<file path="src/rtl/series_accumulator_if.sv">
// Request/result bus of the series accumulator.
//   master : drives start, abort, mode, n_lo, n_hi; observes busy, done, sum, overflow
//   slave  : the accumulator side of the same bus
interface series_accumulator_if #(
   parameter int unsigned N_W   = 8,
   parameter int unsigned SUM_W = 24
);
   logic             start;
   logic             abort;
   logic             mode;
   logic [N_W-1:0]   n_lo;
   logic [N_W-1:0]   n_hi;
   logic             busy;
   logic             done;
   logic [SUM_W-1:0] sum;
   logic             overflow;

   modport master (
      output start, abort, mode, n_lo, n_hi,
      input  busy, done, sum, overflow
   );

   modport slave (
      input  start, abort, mode, n_lo, n_hi,
      output busy, done, sum, overflow
   );
endinterface

</file>
<file path="src/rtl/series_accumulator.sv">
// Sequential series engine: sums term(i) for i = n_lo..n_hi, one term per clock.
// mode 0 sums i, mode 1 sums i*i. Start/busy/done handshake, abort, empty-range
// handling and a sticky overflow flag for the completed result.
// Ports:
//   clock    rising-edge clock
//   reset_n  asynchronous active-low reset
//   bus      slave side of series_accumulator_if (start/abort/mode/n_lo/n_hi in,
//            busy/done/sum/overflow out, all outputs registered)
module series_accumulator #(
   parameter int unsigned N_W   = 8,
   parameter int unsigned SUM_W = 24
) (
   input  logic               clock,
   input  logic               reset_n,
   series_accumulator_if.slave bus
);

   localparam int unsigned SQ_W  = 2 * N_W;
   // Adder is wide enough to expose both the carry and any excess term bits.
   localparam int unsigned EXT_W = (SQ_W > SUM_W) ? SQ_W + 1 : SUM_W + 1;

   typedef enum logic [1:0] {
      IDLE  = 2'd0,
      ACCUM = 2'd1,
      DONE  = 2'd2
   } state_t;

   state_t           state, state_nxt;
   logic             mode_q, mode_nxt;
   logic [N_W-1:0]   hi_q, hi_nxt;
   logic [N_W-1:0]   idx, idx_nxt;
   logic [SUM_W-1:0] acc, acc_nxt;
   logic             ovf_acc, ovf_acc_nxt;
   logic             busy_nxt, done_nxt, ovf_nxt;
   logic [SUM_W-1:0] sum_nxt;

   logic [SQ_W-1:0]  square;
   logic [EXT_W-1:0] term;
   logic [EXT_W-1:0] total;

   // Term and widened partial sum for the current index.
   always_comb begin
      square = SQ_W'(idx) * SQ_W'(idx);
      term   = mode_q ? EXT_W'(square) : EXT_W'(idx);
      total  = EXT_W'(acc) + term;
   end

   // Next-state and next-register logic.
   always_comb begin
      state_nxt   = state;
      mode_nxt    = mode_q;
      hi_nxt      = hi_q;
      idx_nxt     = idx;
      acc_nxt     = acc;
      ovf_acc_nxt = ovf_acc;

      case (state)
         IDLE: begin
            if (bus.start) begin
               acc_nxt     = '0;
               ovf_acc_nxt = 1'b0;
               if (bus.n_lo <= bus.n_hi) begin
                  mode_nxt  = bus.mode;
                  hi_nxt    = bus.n_hi;
                  idx_nxt   = bus.n_lo;
                  state_nxt = ACCUM;
               end else begin
                  state_nxt = DONE;
               end
            end
         end
         ACCUM: begin
            if (bus.abort) begin
               state_nxt = IDLE;
            end else begin
               acc_nxt     = total[SUM_W-1:0];
               ovf_acc_nxt = ovf_acc | (|total[EXT_W-1:SUM_W]);
               // Compare before increment so idx never wraps at the top of range.
               if (idx == hi_q) begin
                  state_nxt = DONE;
               end else begin
                  idx_nxt = idx + N_W'(1);
               end
            end
         end
         DONE: begin
            state_nxt = IDLE;
         end
         default: begin
            state_nxt = IDLE;
         end
      endcase

      // Outputs are registered from the next state so they align with it;
      // the result is published together with the done pulse.
      busy_nxt = (state_nxt != IDLE);
      done_nxt = (state_nxt == DONE);
      sum_nxt  = done_nxt ? acc_nxt : bus.sum;
      ovf_nxt  = done_nxt ? ovf_acc_nxt : bus.overflow;
   end

   // State and datapath registers.
   always_ff @(posedge clock or negedge reset_n) begin
      if (!reset_n) begin
         state        <= IDLE;
         mode_q       <= 1'b0;
         hi_q         <= '0;
         idx          <= '0;
         acc          <= '0;
         ovf_acc      <= 1'b0;
         bus.busy     <= 1'b0;
         bus.done     <= 1'b0;
         bus.sum      <= '0;
         bus.overflow <= 1'b0;
      end else begin
         state        <= state_nxt;
         mode_q       <= mode_nxt;
         hi_q         <= hi_nxt;
         idx          <= idx_nxt;
         acc          <= acc_nxt;
         ovf_acc      <= ovf_acc_nxt;
         bus.busy     <= busy_nxt;
         bus.done     <= done_nxt;
         bus.sum      <= sum_nxt;
         bus.overflow <= ovf_nxt;
      end
   end

endmodule

</file>
<file path="src/flat_wrapper.sv">
// flat-port wrapper written by rule: the top's interface ports become plain ports
module series_accumulator_flat 
#(
   parameter int unsigned N_W   = 8,
   parameter int unsigned SUM_W = 24
)
  (clock, reset_n, bus_start, bus_abort, bus_mode, bus_n_lo, bus_n_hi, bus_busy, bus_done, bus_sum, bus_overflow);
  series_accumulator_if #(.N_W(N_W), .SUM_W(SUM_W)) bus_i ();
  input  logic clock;
  input  logic reset_n;
  input wire logic [$bits(bus_i.start)-1:0] bus_start;
  input wire logic [$bits(bus_i.abort)-1:0] bus_abort;
  input wire logic [$bits(bus_i.mode)-1:0] bus_mode;
  input wire logic [$bits(bus_i.n_lo)-1:0] bus_n_lo;
  input wire logic [$bits(bus_i.n_hi)-1:0] bus_n_hi;
  output wire logic [$bits(bus_i.busy)-1:0] bus_busy;
  output wire logic [$bits(bus_i.done)-1:0] bus_done;
  output wire logic [$bits(bus_i.sum)-1:0] bus_sum;
  output wire logic [$bits(bus_i.overflow)-1:0] bus_overflow;
  assign bus_i.start = bus_start;
  assign bus_i.abort = bus_abort;
  assign bus_i.mode = bus_mode;
  assign bus_i.n_lo = bus_n_lo;
  assign bus_i.n_hi = bus_n_hi;
  assign bus_busy = bus_i.busy;
  assign bus_done = bus_i.done;
  assign bus_sum = bus_i.sum;
  assign bus_overflow = bus_i.overflow;
  series_accumulator #(.N_W(N_W), .SUM_W(SUM_W)) u_core (.clock(clock), .reset_n(reset_n), .bus(bus_i));
endmodule
</file>
<file path="config.mk">
export PLATFORM = ihp-sg13g2
export DESIGN_NAME = series_accumulator_flat
export DESIGN_NICKNAME = d
export VERILOG_FILES = /design/src/rtl/series_accumulator_if.sv /design/src/rtl/series_accumulator.sv /design/src/flat_wrapper.sv
export SDC_FILE = /design/constraint.sdc
export NUM_CORES = 1
export LEC_CHECK = 0
export BUFFER_PORTS_ARGS = -buffer_cell sg13g2_buf_4
export CAP_MARGIN = 20
export CORE_UTILIZATION = 40
export CTS_CLUSTER_DIAMETER = 40
export DETAILED_ROUTE_END_ITERATION = 8
export HOLD_SLACK_MARGIN = 0.15
export SLEW_MARGIN = 25
export SYNTH_ARGS = -nofsm -noshare
export SYNTH_HDL_FRONTEND = slang
export SYNTH_SLANG_ARGS = --single-unit
</file>
<file path="constraint.sdc">
create_clock -name clock -period 4.2 [get_ports clock]
set_input_delay 0.42 -clock clock [delete_from_list [all_inputs] [get_ports clock]]
set_output_delay 0.42 -clock clock [all_outputs]
set_load 0.03 [all_outputs]
</file>
; ---- Word-level counts from Yosys, hierarchy flattened
; Cells that the tools add are included.
[totals]
reg_bits = 71
input_bits = 21
[classes]
n_addsub = 2
mul = 1
magnitude_cmp = 1
eq_ne = 7
muxes = 17
n_bitwise = 1
n_reduce_logical = 5
[ops]
columns = operator, count
row1 = 24-bit 2-to-1 mux, 2
row2 = 24-bit one-hot mux with 2 select lines, 1
row3 = 8-bit 2-to-1 mux, 4
row4 = 24-bit by 25-bit adder with 25-bit output, 1
row5 = 8-bit by 8-bit multiplier with 16-bit output, 1
row6 = 16-bit 2-to-1 mux, 1
row7 = 8-bit one-hot mux with 2 select lines, 1
row8 = "8-bit by 1-bit adder with 8-bit output, second input constant", 1
row9 = 8-bit == test, 1
row10 = 8-bit less-or-equal comparator, 1
row11 = 2-bit 2-to-1 mux, 4
row12 = "2-bit != test, second input constant", 3
row13 = 5-bit AND reduction, 1
row14 = 2-bit one-hot mux with 2 select lines, 1
row15 = 2-bit nonzero test, 2
row16 = 3-bit AND reduction, 1
row17 = "2-bit by 1-bit == test with 1-bit output, second input constant", 1
row18 = "2-bit == test, second input constant", 1
row19 = 2-bit logical NOT, 1
row20 = 1-bit 2-to-1 mux, 2
row21 = "2-bit by 1-bit != test with 1-bit output, second input constant", 1
row22 = 1-bit one-hot mux with 2 select lines, 1
row23 = 1-bit bitwise OR, 1

; ---- Logic depth before layout (Yosys ltp)
[logic_depth]
word_depth = 6
ltp_mapped = 23
depth_no_buf = 17

; ---- Worst setup path before layout
; No wires, ideal clock.
[synth_timing]
path_type = flip-flop to flip-flop
startpoint = reg u_core.idx[1]
endpoint = reg u_core.bus.sum[16] (netlist name)
t_arrival_ns = 2.956
path_slack_ns = 1.121
path_stages_with_launch = 22
path_buffers = 4
synth_period_minus_slack_ns = 3.079
cell_sequence = dfrbpq_1 buf_16 and2_1 buf_2 mux2_1 nor2_2 xor2_1 nand2_1 a221oi_1 xnor2_1 xnor2_1 nor3_2 a21o_1 buf_4 a221oi_1 or3_1 buf_4 a221oi_1 or3_1 a22oi_1 mux2_2 mux2_1
[synth_between]
elab_chain_cells = 5
[synth_lines]
columns = item, line
row1 = "start, declared", series_accumulator.sv:31  ; logic [N_W-1:0] idx, idx_nxt;
row2 = "start signal, assigned", series_accumulator.sv:119  ; idx <= idx_nxt;
row3 = 8-bit by 8-bit multiplier with 16-bit output, series_accumulator.sv:43  ; square = SQ_W'(idx) * SQ_W'(idx);
row4 = 16-bit 2-to-1 mux (*), series_accumulator.sv:44  ; term = mode_q ? EXT_W'(square) : EXT_W'(idx);
row5 = 24-bit by 25-bit adder with 25-bit output (*), series_accumulator.sv:45  ; total = EXT_W'(acc) + term;
row6 = 24-bit 2-to-1 mux (*), series_accumulator.sv:73  ; if (bus.abort) begin
row7 = 24-bit one-hot mux with 2 select lines (*), series_accumulator.sv:57  ; case (state)
row8 = via u_core.acc_nxt[16], series_accumulator.sv:32  ; logic [SUM_W-1:0] acc, acc_nxt;
; The timed path passes the listed nets; every way through them passes the cells marked *.
; A chain may end at the register's enable or synchronous reset.

; ---- Worst setup path after layout
[layout_timing]
startpoint = reg u_core.idx[1]
endpoint = reg u_core.bus.sum[16] (netlist name)
[layout_between]
elab_chain_cells = 5
[layout_lines]
columns = item, line
row1 = 8-bit by 8-bit multiplier with 16-bit output, series_accumulator.sv:43
row2 = 16-bit 2-to-1 mux (*), series_accumulator.sv:44
row3 = 24-bit by 25-bit adder with 25-bit output (*), series_accumulator.sv:45
row4 = 24-bit 2-to-1 mux (*), series_accumulator.sv:73
row5 = 24-bit one-hot mux with 2 select lines (*), series_accumulator.sv:57
row6 = via u_core.acc_nxt[16], series_accumulator.sv:32
; Marked as above.

==> impl_metrics.py <==
metrics = {
    "status": {
        "outcome": "finished, violations left",
        "violations": "max-fanout violations",
    },
    "clock_tree": {
        "clkSinkCount": 70,
        "path_clk_slew_ns": 0.03,
        "cts_setup_buffers": 0,
        "ctsHoldBuffers": 0,
        "cts_resized": 0,
        "cts_tree": "built",
        "cts_buffers": 17,
        "cts-root-buf": "buf_8",
        "clock_path_buffers": 2,
        "htreeDepth": 4,
        "clk_latency_ns": 0.30,
    },
    "route": {
        "vias": 6247,
        "wire_per_inst_um": 25.4,
        "drt_wl_total_mm": 24.0,
        "drc": 0,
        "dr_wl_metal4_um": 927,
        "route.metal3.wl_mm": 11.2,
        "ant_nets": 0,
        "drt_iter0_markers": 372,
        "wl_metal2_mm": 11.8,
        "via_per_inst": 6.62,
        "drtPass1Iterations": 5,
    },
    "setup_path": {
        "crit_type": "reg2reg",
        "reg2reg_to": "u_core.bus.sum[16]$_DFFE_PN0P_",
        "cp.required_ns": 4.37,
        "start_kind": "flip-flop",
        "r2r-start": "u_core.idx[1]$_DFFE_PN0P_",
        "worstPathMaxFanout": 7,
        "reg2reg_slack_ns": 0.42,
        "worst_r2r_path_depth": 18,
        "end_kind": "flip-flop",
        "cp.arrival_ns": 3.95,
    },
    "finish": {
        "drive_above_1_share_pct": 7.95,
        "regArea_um2": 3430,
        "fill_cells": 1761,
        "post-route-util_pct": 45.2,
        "layout.nets": 956,
        "area_growth_pct": 11.0,
        "diodes": 0,
        "fin_area_um2": 12600,
        "multi_input_area_um2": 6950,
    },
    "floorplanning": {
        "ioPinCount": 48,
        "die_area_um2": 41500,
        "n_tap_cell": 0,
        "core.rowCount": 44,
        "start_util_pct": 40.7,
        "die_w_um": 204,
        "core_um2": 27900,
        "dieHeight_um": 204,
    },
    "logic_synthesis": {
        "synth_top_area_cell": "dfrbpq_1",
        "synth_ff_type": "dfrbpq_1",
        "netlist_top_cells_area": "dfrbpq_1 (30%), o21ai_1 (8.5%), nand2_1 (7.1%), mux2_1 (6.7%), nor2_1 (4.9%)",
        "synthTopCellsByCount": "nand2_1 (112), o21ai_1 (106), nor2_1 (77)",
        "synth_area_um2": 11400,
        "muxShareOfSynthArea_pct": 6.88,
        "ys_seq_area_share_pct": 30.2,
        "avgSynthCellArea_um2": 13.0,
        "synthMostInstantiatedCell": "nand2_1",
        "synth.net_count": 894,
        "synth_compound_area_share_pct": 21.1,
        "yosys_register_bits": 70,
        "synth-simple-area-share_pct": 27.2,
        "synth_cells": 873,
        "yosysTopAreaCellShare_pct": 30.2,
        "synth_comb_area_leader": "simple AND/OR/NAND/NOR gates",
        "ys_types": 36,
        "ys_warn_count": 1,
        "synth_xor_area_share_pct": 5.87,
    },
    "timing": {
        "rsz0062_at_grt": "no",
        "fin_tns_setup_ns": 0,
        "fin_worst_skew_ns": 0.0121,
        "slew_violations": 0,
        "maxSlewHeadroom_pct": 84.4,
        "finalHoldViolCount": 0,
        "worstMarginPinSlew_ns": 0.390,
        "drv_fanout": 1,
        "period_share_pct": 90.0,
        "fin_crit_ns": 3.78,
        "fmax_mhz": 265,
        "setup_violations": 0,
    },
    "global_route": {
        "grt_first_pass_wirelength_mm": 38.6,
        "grt_pass1_vias": 6215,
        "grt_start_max_net_pins": 17,
        "overflow": 0,
        "antenna_found_initial": 0,
        "grt_use_total_pct": 7.88,
    },
    "place": {
        "dp_hpwl_mm": 19.3,
        "placedInstanceArea_um2": 11800,
        "io_buffers": 47,
        "place.gp.congestion": 0.517,
    },
    "worst_hold_path": {
        "min_path_type": "in2reg",
        "hold_path_depth": 3,
        "min-delay-start": "bus_mode",
        "hold_end": "u_core.mode_q$_DFFE_PN0P_",
    },
    "flow_run": {
        "cap_violations": 0,
    },
}
[how the worst max path moves through the flow]
| stage | startpoint | to | slack (ns) |
|---|---|---|---|
| floorplan | u_core.idx[1]$_DFFE_PN0P_ | u_core.bus.sum[16]$_DFFE_PN0P_ | 1.12 |
| global placement | u_core.idx[2]$_DFFE_PN0P_ | u_core.bus.sum[16]$_DFFE_PN0P_ | 0.64 |
| detailed placement | u_core.idx[1]$_DFFE_PN0P_ | u_core.bus.sum[16]$_DFFE_PN0P_ | 0.52 |
| CTS | u_core.idx[1]$_DFFE_PN0P_ | u_core.bus.sum[16]$_DFFE_PN0P_ | 0.50 |
| global route | u_core.idx[2]$_DFFE_PN0P_ | u_core.bus.sum[16]$_DFFE_PN0P_ | 0.09 |
| finish | u_core.idx[1]$_DFFE_PN0P_ | u_core.bus.sum[16]$_DFFE_PN0P_ | 0.42 |
[critical path, cell delays in order, from the launching register on]
cell	delay, ns
dfrbpq_1	0.23
buf_1	0.17
a22oi_1	0.10
o21ai_1	0.27
xnor2_1	0.20
xor2_1	0.25
nand2_1	0.11
a221oi_1	0.32
xnor2_1	0.21
xnor2_1	0.21
nor3_2	0.07
a21o_1	0.17
a221oi_1	0.31
or3_1	0.22
a221oi_1	0.10
or3_1	0.17
a22oi_1	0.19
mux2_2	0.23
mux2_1	0.11
[routing by layer]
layer   vias up  global-route usage, %  share of wire, %
Metal4        4                 0.0538               3.9
Metal2     2881                   18.8                49
Metal3      160                   13.2                47
Metal1     3202                      -                 -
Metal5        -                      0             0.067
[area by class of cell]
cell class	count	share of cell area, %
timing repair buffer	119	9.57
sequential	70	27.2
multi-input combinational	685	55.1
clock inverter	10	0.431
clock buffer	17	5.94
inverter	42	1.81
[sequential cells by signal, indices dropped and copies added (netlist names), 8 cells and up]
name,flops
u_core.hi_q,8
u_core.bus.sum,24
u_core.idx,8
u_core.acc,24
[placed cells by master, fill, tap and decap left out, types with 32 or more instances in the layout]
| master | instances |
|---|---|
| buf_4 | 47 |
| o21ai_1 | 106 |
| buf_1 | 70 |
| inv_1 | 52 |
| nand2_1 | 112 |
| a21oi_1 | 56 |
| mux2_1 | 42 |
| a22oi_1 | 32 |
| dfrbpq_1 | 70 |
| nor2_1 | 77 |
[kinds of logic after synthesis]
| logic type | after synthesis |
|---|---|
| and+or+nand+nor | 359 |
| AOI/OAI and AO/OA | 237 |
| buffers and inverters | 118 |
| DFF | 70 |
| xor gates and xnor gates | 46 |
| muxes | 43 |
[through the flow]
stage | setup WS [ns] | cells | hold WS [ns]
after floorplan | 1.12 | 873 | 0.270
after global placement | 0.637 | 916 | 0.293
after detailed placement | 0.519 | 916 | 0.296
after CTS | 0.496 | 943 | 0.276
after global routing | 0.0938 | 943 | 0.241
final | 0.421 | 943 | 0.280
Power is left out: the tool's default activity adds up to more than one toggle a clock period on the data nets, which glitch-free logic cannot reach.
